**config.mk**
```make
export PLATFORM = ihp-sg13g2
export DESIGN_NAME = gray_ptr_sync
export DESIGN_NICKNAME = d
export VERILOG_FILES = /design/src/rtl/gray_ptr_sync_pkg.sv /design/src/rtl/gray_ptr_sync_gray_bin.sv /design/src/rtl/gray_ptr_sync.sv
export SDC_FILE = /design/constraint.sdc
export NUM_CORES = 1
export LEC_CHECK = 0
export BUFFER_PORTS_ARGS = -buffer_cell sg13g2_buf_2
export CAP_MARGIN = 20
export CORE_MARGIN = 22
export CORE_UTILIZATION = 25
export DETAILED_ROUTE_END_ITERATION = 8
export GPL_ROUTABILITY_DRIVEN = 0
export PLACE_DENSITY = 0.54
export SYNTH_ARGS = -nofsm -noshare
export SYNTH_HDL_FRONTEND = slang
export SYNTH_HIERARCHICAL = 1
export SYNTH_SLANG_ARGS = --single-unit
```
**constraint.sdc**
```tcl
create_clock -name clk -period 1.8 [get_ports clk]
set_input_delay 0.09 -clock clk [delete_from_list [all_inputs] [get_ports clk]]
set_output_delay 0.09 -clock clk [all_outputs]
set_load 0.005 [all_outputs]
```
**src/rtl/gray_ptr_sync_pkg.sv**
```systemverilog
// Shared types and helpers for the Gray pointer synchronizer.
package parammod_gray_pkg;

  typedef enum logic {
    TRACK   = 1'b0,
    SUSPECT = 1'b1
  } gsync_state_t;

  localparam int POP_MAX   = 32;
  localparam int POP_CNT_W = 6;

  function automatic logic [POP_CNT_W-1:0] popcount(input logic [POP_MAX-1:0] v);
    logic [POP_CNT_W-1:0] cnt;
    cnt = '0;
    for (int i = 0; i < POP_MAX; i++) begin
      cnt = cnt + POP_CNT_W'(v[i]);
    end
    return cnt;
  endfunction

endpackage

```
**src/rtl/gray_ptr_sync_gray_bin.sv**
```systemverilog
// Gray-to-binary converter: each binary bit is the XOR of the Gray bits at and above it.
module gray_bin #(
  parameter int DATA = 4
) (
  input  logic [DATA-1:0] gray,
  output logic [DATA-1:0] bin
);

  // Reduction over the right-shifted code keeps only bits DATA-1..i.
  always_comb begin
    bin = '0;
    for (int i = 0; i < DATA; i++) begin
      bin[i] = ^(gray >> i);
    end
  end

endmodule

```
**src/rtl/gray_ptr_sync.sv**
```systemverilog
// Synchronizes a foreign Gray code into clk, screens illegal multi-bit steps,
// and publishes the last accepted code in Gray and binary.
module gray_ptr_sync
  import parammod_gray_pkg::*;
#(
  parameter int DATA  = 4,
  parameter int STAGE = 2,
  parameter bit CHK   = 1'b1
) (
  input  logic            clk,
  input  logic            reset_,
  input  logic [DATA-1:0] in_gray,
  input  logic            clr,
  output logic [DATA-1:0] out_gray,
  output logic [DATA-1:0] out_bin,
  output logic            upd,
  output logic            err
);

  logic [DATA-1:0]      sync_r [STAGE];
  logic [DATA-1:0]      gray_r;
  logic [DATA-1:0]      cand_r;
  gsync_state_t         state_r;
  logic                 upd_r;
  logic                 err_r;
  logic [DATA-1:0]      s_s;
  logic [DATA-1:0]      diff_s;
  logic [POP_CNT_W-1:0] n_s;
  gsync_state_t         eval_state_s;

  // Plain flop chain; nothing may sit between the stages.
  always_ff @(posedge clk or negedge reset_) begin
    if (!reset_) begin
      for (int i = 0; i < STAGE; i++) begin
        sync_r[i] <= '0;
      end
    end else begin
      sync_r[0] <= in_gray;
      for (int i = 1; i < STAGE; i++) begin
        sync_r[i] <= sync_r[i-1];
      end
    end
  end

  assign s_s          = sync_r[STAGE-1];
  assign diff_s       = s_s ^ gray_r;
  assign n_s          = popcount(POP_MAX'(diff_s));
  assign eval_state_s = clr ? TRACK : state_r;

  // Acceptance FSM; clr drops back to TRACK rules but a fresh multi-bit hit still flags.
  always_ff @(posedge clk or negedge reset_) begin
    if (!reset_) begin
      state_r <= TRACK;
      gray_r  <= '0;
      cand_r  <= '0;
      upd_r   <= 1'b0;
      err_r   <= 1'b0;
    end else begin
      upd_r <= 1'b0;
      if (clr) begin
        err_r <= 1'b0;
      end else begin
        err_r <= err_r;
      end
      case (eval_state_s)
        TRACK: begin
          state_r <= TRACK;
          if (n_s == 6'd1) begin
            gray_r <= s_s;
            upd_r  <= 1'b1;
          end else if ((n_s > 6'd1) && (CHK == 1'b1)) begin
            cand_r  <= s_s;
            err_r   <= 1'b1;
            state_r <= SUSPECT;
          end else if (n_s > 6'd1) begin
            gray_r <= s_s;
            upd_r  <= 1'b1;
          end else begin
            gray_r <= gray_r;
          end
        end
        SUSPECT: begin
          if (s_s == cand_r) begin
            gray_r  <= s_s;
            upd_r   <= 1'b1;
            state_r <= TRACK;
          end else if (n_s == 6'd1) begin
            gray_r  <= s_s;
            upd_r   <= 1'b1;
            state_r <= TRACK;
          end else if (s_s == gray_r) begin
            state_r <= TRACK;
          end else begin
            cand_r  <= s_s;
            state_r <= SUSPECT;
          end
        end
        default: begin
          state_r <= TRACK;
        end
      endcase
    end
  end

  gray_bin #(.DATA(DATA)) u_gray_bin (
    .gray (gray_r),
    .bin  (out_bin)
  );

  assign out_gray = gray_r;
  assign upd      = upd_r;
  assign err      = err_r;

endmodule

```
# After elaboration in Yosys (flattened, before gate mapping)
# Cells that the tools add are included.
word_totals:
  output_inout_bits: 10
  elab_cells: 49
  ff_bits: 19
classes:
  bitwise: 2
  muxes: 23
  n_reduce_logical: 5
  eq_ne: 8
  n_lt_le_gt_ge: 1
  addsub: 3
ops:
  columns: ["operator", "count"]
  rows:
  - ["$mux W4", 7]
  - ["$pmux W4 S2", 2]
  - ["$reduce_xor A4 Y1", 4]
  - ["$mux W1", 12]
  - ["$ne A2 B2 Y1 const B", 5]
  - ["$eq A4 B4 Y1", 2]
  - ["$reduce_and A5 Y1", 1]
  - ["$add A3 B1 Y4", 1]
  - ["$eq A4 B1 Y1 const B", 1]
  - ["$gt A4 B1 Y1 const B", 1]
  - ["$pmux W1 S2", 2]
  - ["$xor A4 B4 Y4", 1]
  - ["$add A2 B1 Y3", 1]
  - ["$add A1 B1 Y2", 1]
  - ["$not A1 Y1", 1]

# Longest topological paths before layout
# Gate-level depths: netlist of run 1.
depth:
  word_depth: 8
  ltp_mapped: 6

# Cells and area by module
# The synthesis of run 1 kept the hierarchy.
modules_own_cells:
  columns: ["mod", "seq_area_each_um2", "area_each_um2", "cells_each", "instances"]
  rows:
  - ["gray_ptr_sync", 930.8, 1418.8, 58, 1]
  - ["gray_bin", 0.0, 65.3, 5, 1]

# Worst setup path before layout of run 1
# OpenSTA, ideal clock, no wires.
synth_timing:
  path_type: "reg2reg"
  start: "reg gray_r[1] (netlist: out_gray[1])"
  end: "reg cand_r[1]"
  path_slack_ns: 0.735
  path_stages_with_launch: 6
  synth_period_minus_slack_ns: 1.065
  required_time_ns: 1.677
  arrival_time_ns: 0.942
  path_buffers: 1
  cell_sequence: "dfrbpq_1 -> xor2_1 -> nor2b_1 -> a221oi_1 -> buf_4 -> mux2_2"
synth_via:
  elab_chain_len: 7
  elab_cells_between_ends: 12
  cone_classes: "add/sub (3); order compare (1); eq/ne (6); bitwise (1); reduce/logical (1)"
synth_lines:
  columns: ["element", "line", "source"]
  rows:
  - ["start, declared", "gray_ptr_sync.sv:21", "logic [DATA-1:0] gray_r;"]
  - ["start signal, assigned", "gray_ptr_sync.sv:69", "gray_r <= s_s;"]
  - ["start signal, assigned", "gray_ptr_sync.sv:76", "gray_r <= s_s;"]
  - ["start signal, assigned", "gray_ptr_sync.sv:79", "gray_r <= gray_r;"]
  - ["$xor A4 B4 Y4", "gray_ptr_sync.sv:46", "assign diff_s = s_s ^ gray_r;"]
  - ["$add A1 B1 Y2", "gray_ptr_sync_pkg.sv:16", "cnt = cnt + POP_CNT_W'(v[i]);"]
  - ["$add A2 B1 Y3", "gray_ptr_sync_pkg.sv:16", null]
  - ["$add A3 B1 Y4", "gray_ptr_sync_pkg.sv:16", null]
  - ["$gt A4 B1 Y1 / $eq A4 B1 Y1 (equally long branches)", "gray_ptr_sync.sv:71, gray_ptr_sync.sv:68, gray_ptr_sync.sv:87", null]
  - ["$ne A2 B2 Y1 (no source line)", null, null]
  - ["$reduce_and A5 Y1 (no source line) *", null, null]
  - ["end signal, assigned", "gray_ptr_sync.sv:72", "cand_r <= s_s;"]
  - ["end signal, assigned", "gray_ptr_sync.sv:94", "cand_r <= s_s;"]
  - ["end, declared", "gray_ptr_sync.sv:22", "logic [DATA-1:0] cand_r;"]
# Mark *: on every way between the ends. The rest lies on a longest branch, timed or not.
# A chain may end at the register's enable or synchronous reset.

# Final worst setup path of run 1
layout_timing:
  start: "reg gray_r[1] (netlist: out_gray[1])"
  end: "reg cand_r[2]"
# The elaborated chain is that of the path after synthesis.

==> results of run 1 <==
[synth_stat cells (2+ instances only)]
library cell | number | share of area [%]
sg13g2_nand2_1 | 4 | 2.0
sg13g2_nor2b_1 | 2 | 1.2
sg13g2_dfrbpq_1 | 19 | 63
sg13g2_xor2_1 | 9 | 8.8
sg13g2_nand3_1 | 2 | 1.2
sg13g2_nor2_1 | 2 | 0.98
sg13g2_nand2b_1 | 2 | 1.2
sg13g2_and2_1 | 2 | 1.2
sg13g2_xnor2_1 | 4 | 3.9
sg13g2_mux2_1 | 2 | 2.4
sg13g2_mux2_2 | 5 | 6.7
[path summary, 6_finish.rpt]
check,start,to,cells past startpoint
worst max-delay path,out_gray[1],cand_r[2],5
worst min-delay path,clr,err,3
worst max register to register,out_gray[1],cand_r[2],5
worst min register to register,sync_r[6],s_s[2],0
max in group asynchronous,reset_,s_s[2],2
min in group asynchronous,reset_,state_r,1
[per-layer routing]
layer	part of all wire (%)	global-route usage, %
Metal3	52	4.58
Metal5	0	0
Metal4	1.5	0
Metal2	46	5.89
[report_power, final]
part | switching (mW) | total [mW] | internal (mW)
logic | 0.224 | 0.546 | 0.322
clock network | 0.0956 | 0.200 | 0.104
registers | 0.0671 | 0.806 | 0.739
[timing repair]
item	4_1_cts	5_1_grt
hold endpoints to repair	4	0
endpoints found under the setup margin	0	0
hold buffers	4	0
[registers in the layout, summed over array words and instances, names as in the netlist]
signal and count:
cand_r 4, out_gray 4, s_s 4, sync_r 4, err 1, state_r 1
upd 1
[metrics by stage]
stage               setup WS, ps  utilization, %  hold slack (ps)  cells
floorplan                    735               -              122     63
global placement             534            28.1              181     80
detailed placement           499            28.1              181     80
CTS                          478            30.5             94.5     90
global route                 368            30.5             94.4     90
finish                       493            30.5             97.1     90
[layout make-up]
| type | instances | share of cell area, % |
|---|---|---|
| clock inverter | 1 | 0.307 |
| clock buffer | 5 | 4.09 |
| sequential | 19 | 52.5 |
| timing repair buffer | 23 | 13.1 |
| multi-input combinational | 42 | 30.0 |
[worst register-to-register path: cells and delay by family (launching register included)]
family | cells | stage delay, ps
xor gates and xnor gates | 1 | 210
buffers and inverters | 1 | 220
muxes | 1 | 220
AOI/OAI and AO/OA | 1 | 180
DFF | 1 | 270
and+or+nand+nor | 1 | 90
[cells by family (layout without fill, tap and decap cells)]
logic type	Yosys count	after routing	synth area share (%)
flops	19	19	62.7
mux	7	7	9.17
xor+xnor	13	13	12.7
buf+inv	2	29	1.47
simple gates	18	18	10.8
compound gates	4	4	3.18
[cells in the final DEF, fill, tap and decap left out]
master                Yosys  routed
sg13g2_a21o_1             1       1
sg13g2_a221oi_1           1       1
sg13g2_a22oi_1            1       1
sg13g2_and2_1             2       2
sg13g2_buf_1              1       3
sg13g2_buf_2              0      16
sg13g2_buf_4              1       5
sg13g2_dfrbpq_1          19      19
sg13g2_dlygate4sd3_1      0       4
sg13g2_inv_1              0       1
sg13g2_mux2_1             2       2
sg13g2_mux2_2             5       5
sg13g2_nand2_1            4       4
sg13g2_nand2b_1           2       2
sg13g2_nand3_1            2       2
sg13g2_nand3b_1           1       1
sg13g2_nand4_1            1       1
sg13g2_nor2_1             2       2
sg13g2_nor2b_1            2       2
sg13g2_nor3_1             1       1
sg13g2_nor4_1             1       1
sg13g2_o21ai_1            1       1
sg13g2_xnor2_1            4       4
sg13g2_xor2_1             9       9
==> reports/results.md, run 1 <==
| Parameter | Reported |
| --- | --- |
| Setup repair bufs after CTS | 0 |
| Growth of design area from synthesis to finish | 19.4% |
| Post-synthesis instance area | 0.00148 mm² |
| Max-slew violation count | 0 |
| Initial Util | 25.6% |
| Worst setup EP type | register |
| Average wire per standard cell | 25.9 µm |
| Net Count, Synth | 70 |
| Gr usage total | 2.58% |
| Aggregate routed wire length | 2.33 mm |
| Top fanout value on the critical path | 8 |
| Primary FF master, synth | sg13g2_dfrbpq_1 |
| P_leak | 258 nW |
| Number of antenna cells inserted | 0 |
| Sequential fraction of the synthesis area | 62.7% |
| Via count of the first global-routing pass | 585 |
| Final Cycle Share | 72.6% |
| Iteration-0 DRC count of the detailed router | 15 |
| Post-route clock skew | 7.19 ps |
| Final design instance area without fill | 0.00177 mm² |
| Total of flip-flops plus latches after synthesis | 19 |
| Fillers | 396 |
| Category of the worst setup path launch point | register |
| Antenna violations before repair | 0 |
| Slowest cell on the critical path | sg13g2_dfrbpq_1 |
| Total core area | 0.00581 mm² |
| Synth cell types | 21 |
| CTS clock-pin slew for the worst setup and hold paths | 40 ps |
| Vias after detailed routing | 524 |
| Worst-margin pin slew | 273 ps |
| Worst IR Drop VDD | 5.43 mV |
| Result of the run | finished, final reports clean |
| Setup Total Neg Slack | 0 ps |
| Port buffer count | 16 |
| Clock buffer depth | 2 |
| Clock Sink Count | 19 |
| TritonCTS clock tree | done |
| Routed wire length on Metal3 | 1.21 mm |
| Total buffers and inverters traversed by the critical path | 1 |
| Placed instance area | 0.00163 mm² |
| Height of the chip | 121 µm |
| Number of design rule violations left after detail routing | 0 |
| Detail Route Metal4 WL | 36 µm |
| Antenna viol nets, final | 0 |
| List of cells traversed by the critical path | xor2_1, nor2b_1, a221oi_1, buf_1, mux2_2 |
| GRT overflow | 0 |
| Multi-input gate area | 532 µm² |
| Number of detailed-routing iterations run before antenna repair | 2 |
| Yosys warning total | 4 |
| Total of endpoints with negative setup slack in the final report | 0 |
| Mapped Avg Cell Area | 23.6 µm² |
| Maximum number of pins on one net before global-route repair | 9 |
| DPL Wire Length | 1.74 mm |
| Tmin final | 1310 ps |
| Number of levels in the clock H-tree | 2 |
| Cell Rows | 20 |
| Vias per cell | 5.82 |
| Number of cells produced by synthesis | 63 |
| Critical setup path kind | reg -> reg |
| Total power density per cell area | 875 mW/mm² |
| Final Hold Fails | 0 |
| Metal2 Routed Length | 1.08 mm |
| Number of maximum-capacitance violations | 0 |
| Setup repair after global routing missed its margin | false |
| Total power | 1.55 mW |
| Cts bufs inserted | 5 |
| Area of the die | 0.0147 mm² |
| Worst-case register-to-register setup slack | 490 ps |
| Pins over their fanout limit | 0 |
| NumNets Final | 98 |
| Biggest cell delay along the critical path | 270 ps |
| Worst slew margin relative to its limit | 89.1% |
| Number of tap cells inserted | 0 |
| Storage element area | 931 µm² |
| Arrival time reported for the critical path endpoint | 1370 ps |
| Type of the worst min-delay path | in -> reg |
| # IOs | 17 |
| Share of layout cells above drive strength 1 | 28.9% |
| Clock latency of the later-clocked register in the worst-skew pair | 190 ps |
| Required time at the endpoint of the critical path | 1870 ps |
| Wire length of the first global-routing pass | 3.78 mm |
| Achievable clock frequency | 0.765 GHz |
| Root Buffer | sg13g2_buf_4 |
| Dominant delay contributor by cell family on the critical path | flip-flops |
| Horizontal extent of the die | 121 µm |
| Total of cells resized after clock tree synthesis | 0 |
(Power assumes the default switching activity.)
==> run 2, diff against run 1 <==
- clock period: 1.8 -> 1.3 ns (I/O delays scaled with it)
==> reports/results.md, run 2 (synthesized netlist as in run 1, its figures left out) <==
| Parameter | Reported |
| --- | --- |
| GRT overflow | 0 |
| Number of tap cells inserted | 0 |
| Final Cycle Share | 92.5% |
| Initial Util | 25.6% |
| Depth of the worst register-to-register path | 5 |
| Arrival time reported for the critical path endpoint | 1270 ps |
| Leading cell type in the layout, fill and taps excluded | sg13g2_dfrbpq_1 |
| Number of detailed-routing iterations run before antenna repair | 2 |
| Worst-case register-to-register setup slack | 100 ps |
| Antenna violations before repair | 0 |
| Iteration-0 DRC count of the detailed router | 8 |
| Worst hold start | clr |
| Top fanout value on the critical path | 8 |
| Worst setup EP type | register |
| Total power density per cell area | 1180 mW/mm² |
| NumNets Final | 105 |
| Total core area | 0.00581 mm² |
| Setup repair after global routing missed its margin | false |
| Critical R2R Capture | cand_r[1] |
| Hold-critical path depth | 3 |
| Setup Total Neg Slack | 0 ps |
| Antenna viol nets, final | 0 |
| Via count of the first global-routing pass | 578 |
| Worst slew margin relative to its limit | 91.9% |
| CTS clock-pin slew for the worst setup and hold paths | 40 ps |
| Growth of design area from synthesis to finish | 23.0% |
| DPL Wire Length | 1.84 mm |
| Clock Sink Count | 19 |
| Tmin final | 1200 ps |
| Wire length of the first global-routing pass | 3.61 mm |
| Port buffer count | 16 |
| TritonCTS clock tree | done |
| Endpoint, Worst Hold | err |
| Required time at the endpoint of the critical path | 1370 ps |
| Gr usage total | 2.48% |
| Worst IR Drop VDD | 5.22 mV |
| P_leak | 257 nW |
| R2r startpoint | s_s[0] |
| Maximum number of pins on one net before global-route repair | 9 |
| Cts bufs inserted | 5 |
| Fillers | 390 |
| Clock latency of the later-clocked register in the worst-skew pair | 190 ps |
| Setup repair bufs after CTS | 0 |
| Clock buffer depth | 2 |
| Achievable clock frequency | 0.832 GHz |
| Root Buffer | sg13g2_buf_4 |
| Metal3 Track Usage GR | 4.60% |
| Type of the worst min-delay path | in -> reg |
| Vias after detailed routing | 523 |
| Area of the die | 0.0147 mm² |
| Metal4 Use GR | 0% |
| Number of levels in the clock H-tree | 2 |
| Cell Rows | 20 |
| Worst-margin pin slew | 203 ps |
| Vias per cell | 5.39 |
| Metal2 Resource Use GR | 5.42% |
| Horizontal extent of the die | 121 µm |
| Post-route clock skew | 4.08 ps |
| Result of the run | finished, final reports clean |
| Critical setup path kind | reg -> reg |
| Most Used Layer, Global Route | Metal2 |
| Finished Core Util | 31.4% |
| Final Hold Fails | 0 |
| Number of antenna cells inserted | 0 |
| Max-slew violation count | 0 |
| Height of the chip | 121 µm |
| Share of layout cells above drive strength 1 | 27.8% |
| Number of design rule violations left after detail routing | 0 |
| # IOs | 17 |
| Average wire per standard cell | 24.2 µm |
| Aggregate routed wire length | 2.35 mm |
| Pins over their fanout limit | 0 |
| Total of endpoints with negative setup slack in the final report | 0 |
| Category of the worst setup path launch point | register |
| Most used cells in the layout excluding fill and tap cells | 19 x sg13g2_dfrbpq_1, 17 x sg13g2_buf_2, 9 x sg13g2_xor2_1, 9 x sg13g2_buf_1 |
| Number of maximum-capacitance violations | 0 |
[run 2: changes by cell type in the layout (fill, tap and decap cells not counted), sizes merged]
cell and delta:
buf +7
[run 2: worst max path at each step]
stage                             end         from  cells after the start  slack (ps)
after floorplan             cand_r[1]  out_gray[1]                      5         230
after global placement      cand_r[3]       s_s[0]                      5          80
after detailed placement    cand_r[3]       s_s[0]                      5          50
final                       cand_r[1]       s_s[0]                      5         100
after CTS                   cand_r[2]       s_s[0]                      5          40
after global routing      out_gray[1]       s_s[0]                      6          30
[run 2: worst max-delay path, cell delays in order (launching register included)]
cell and delay, ps:
sg13g2_dfrbpq_1 220, sg13g2_xor2_1 220, sg13g2_nor2_1 100, sg13g2_a221oi_1 180, sg13g2_buf_2 170, sg13g2_mux2_2 200
[run 2: metrics by stage]
stage	area, µm²	setup slack (ps)	power (mW)	instances	hold slack [ps]
6_report	1830	97.9	2.16	97	77.0
5_1_grt	1830	29.1	2.30	97	76.6
4_1_cts	1820	39.6	2.20	97	71.6
3_5_place_dp	1680	54.4	1.91	87	157
3_3_place_gp	1680	83.1	1.89	87	156
2_1_floorplan	1480	235	1.63	63	97.2
[run 2: power by group]
group	switching [mW]	internal, mW
registers	0.0593	1.02
logic	0.339	0.471
clock network	0.125	0.143
[run 2: repair_timing]
item,CTS,global route
gates resized for setup,0,1
setup endpoints to repair,0,5
hold buffers,4,0
hold endpoints to repair,4,0
[run 2: final cells by class]
class	instances	area, µm²	area share (%)
Clock inverter	1	5.44	0.298
Sequential cell	19	931	51.0
Clock buffer	5	72.6	3.98
Timing Repair Buffer	30	285	15.6
Multi-Input combinational cell	42	532	29.1
[run 2: metal layers]
metal,vias up,wire [µm]
Metal5,-,0
Metal4,0,26
Metal3,4,1200
Metal2,220,1130
Metal1,299,-
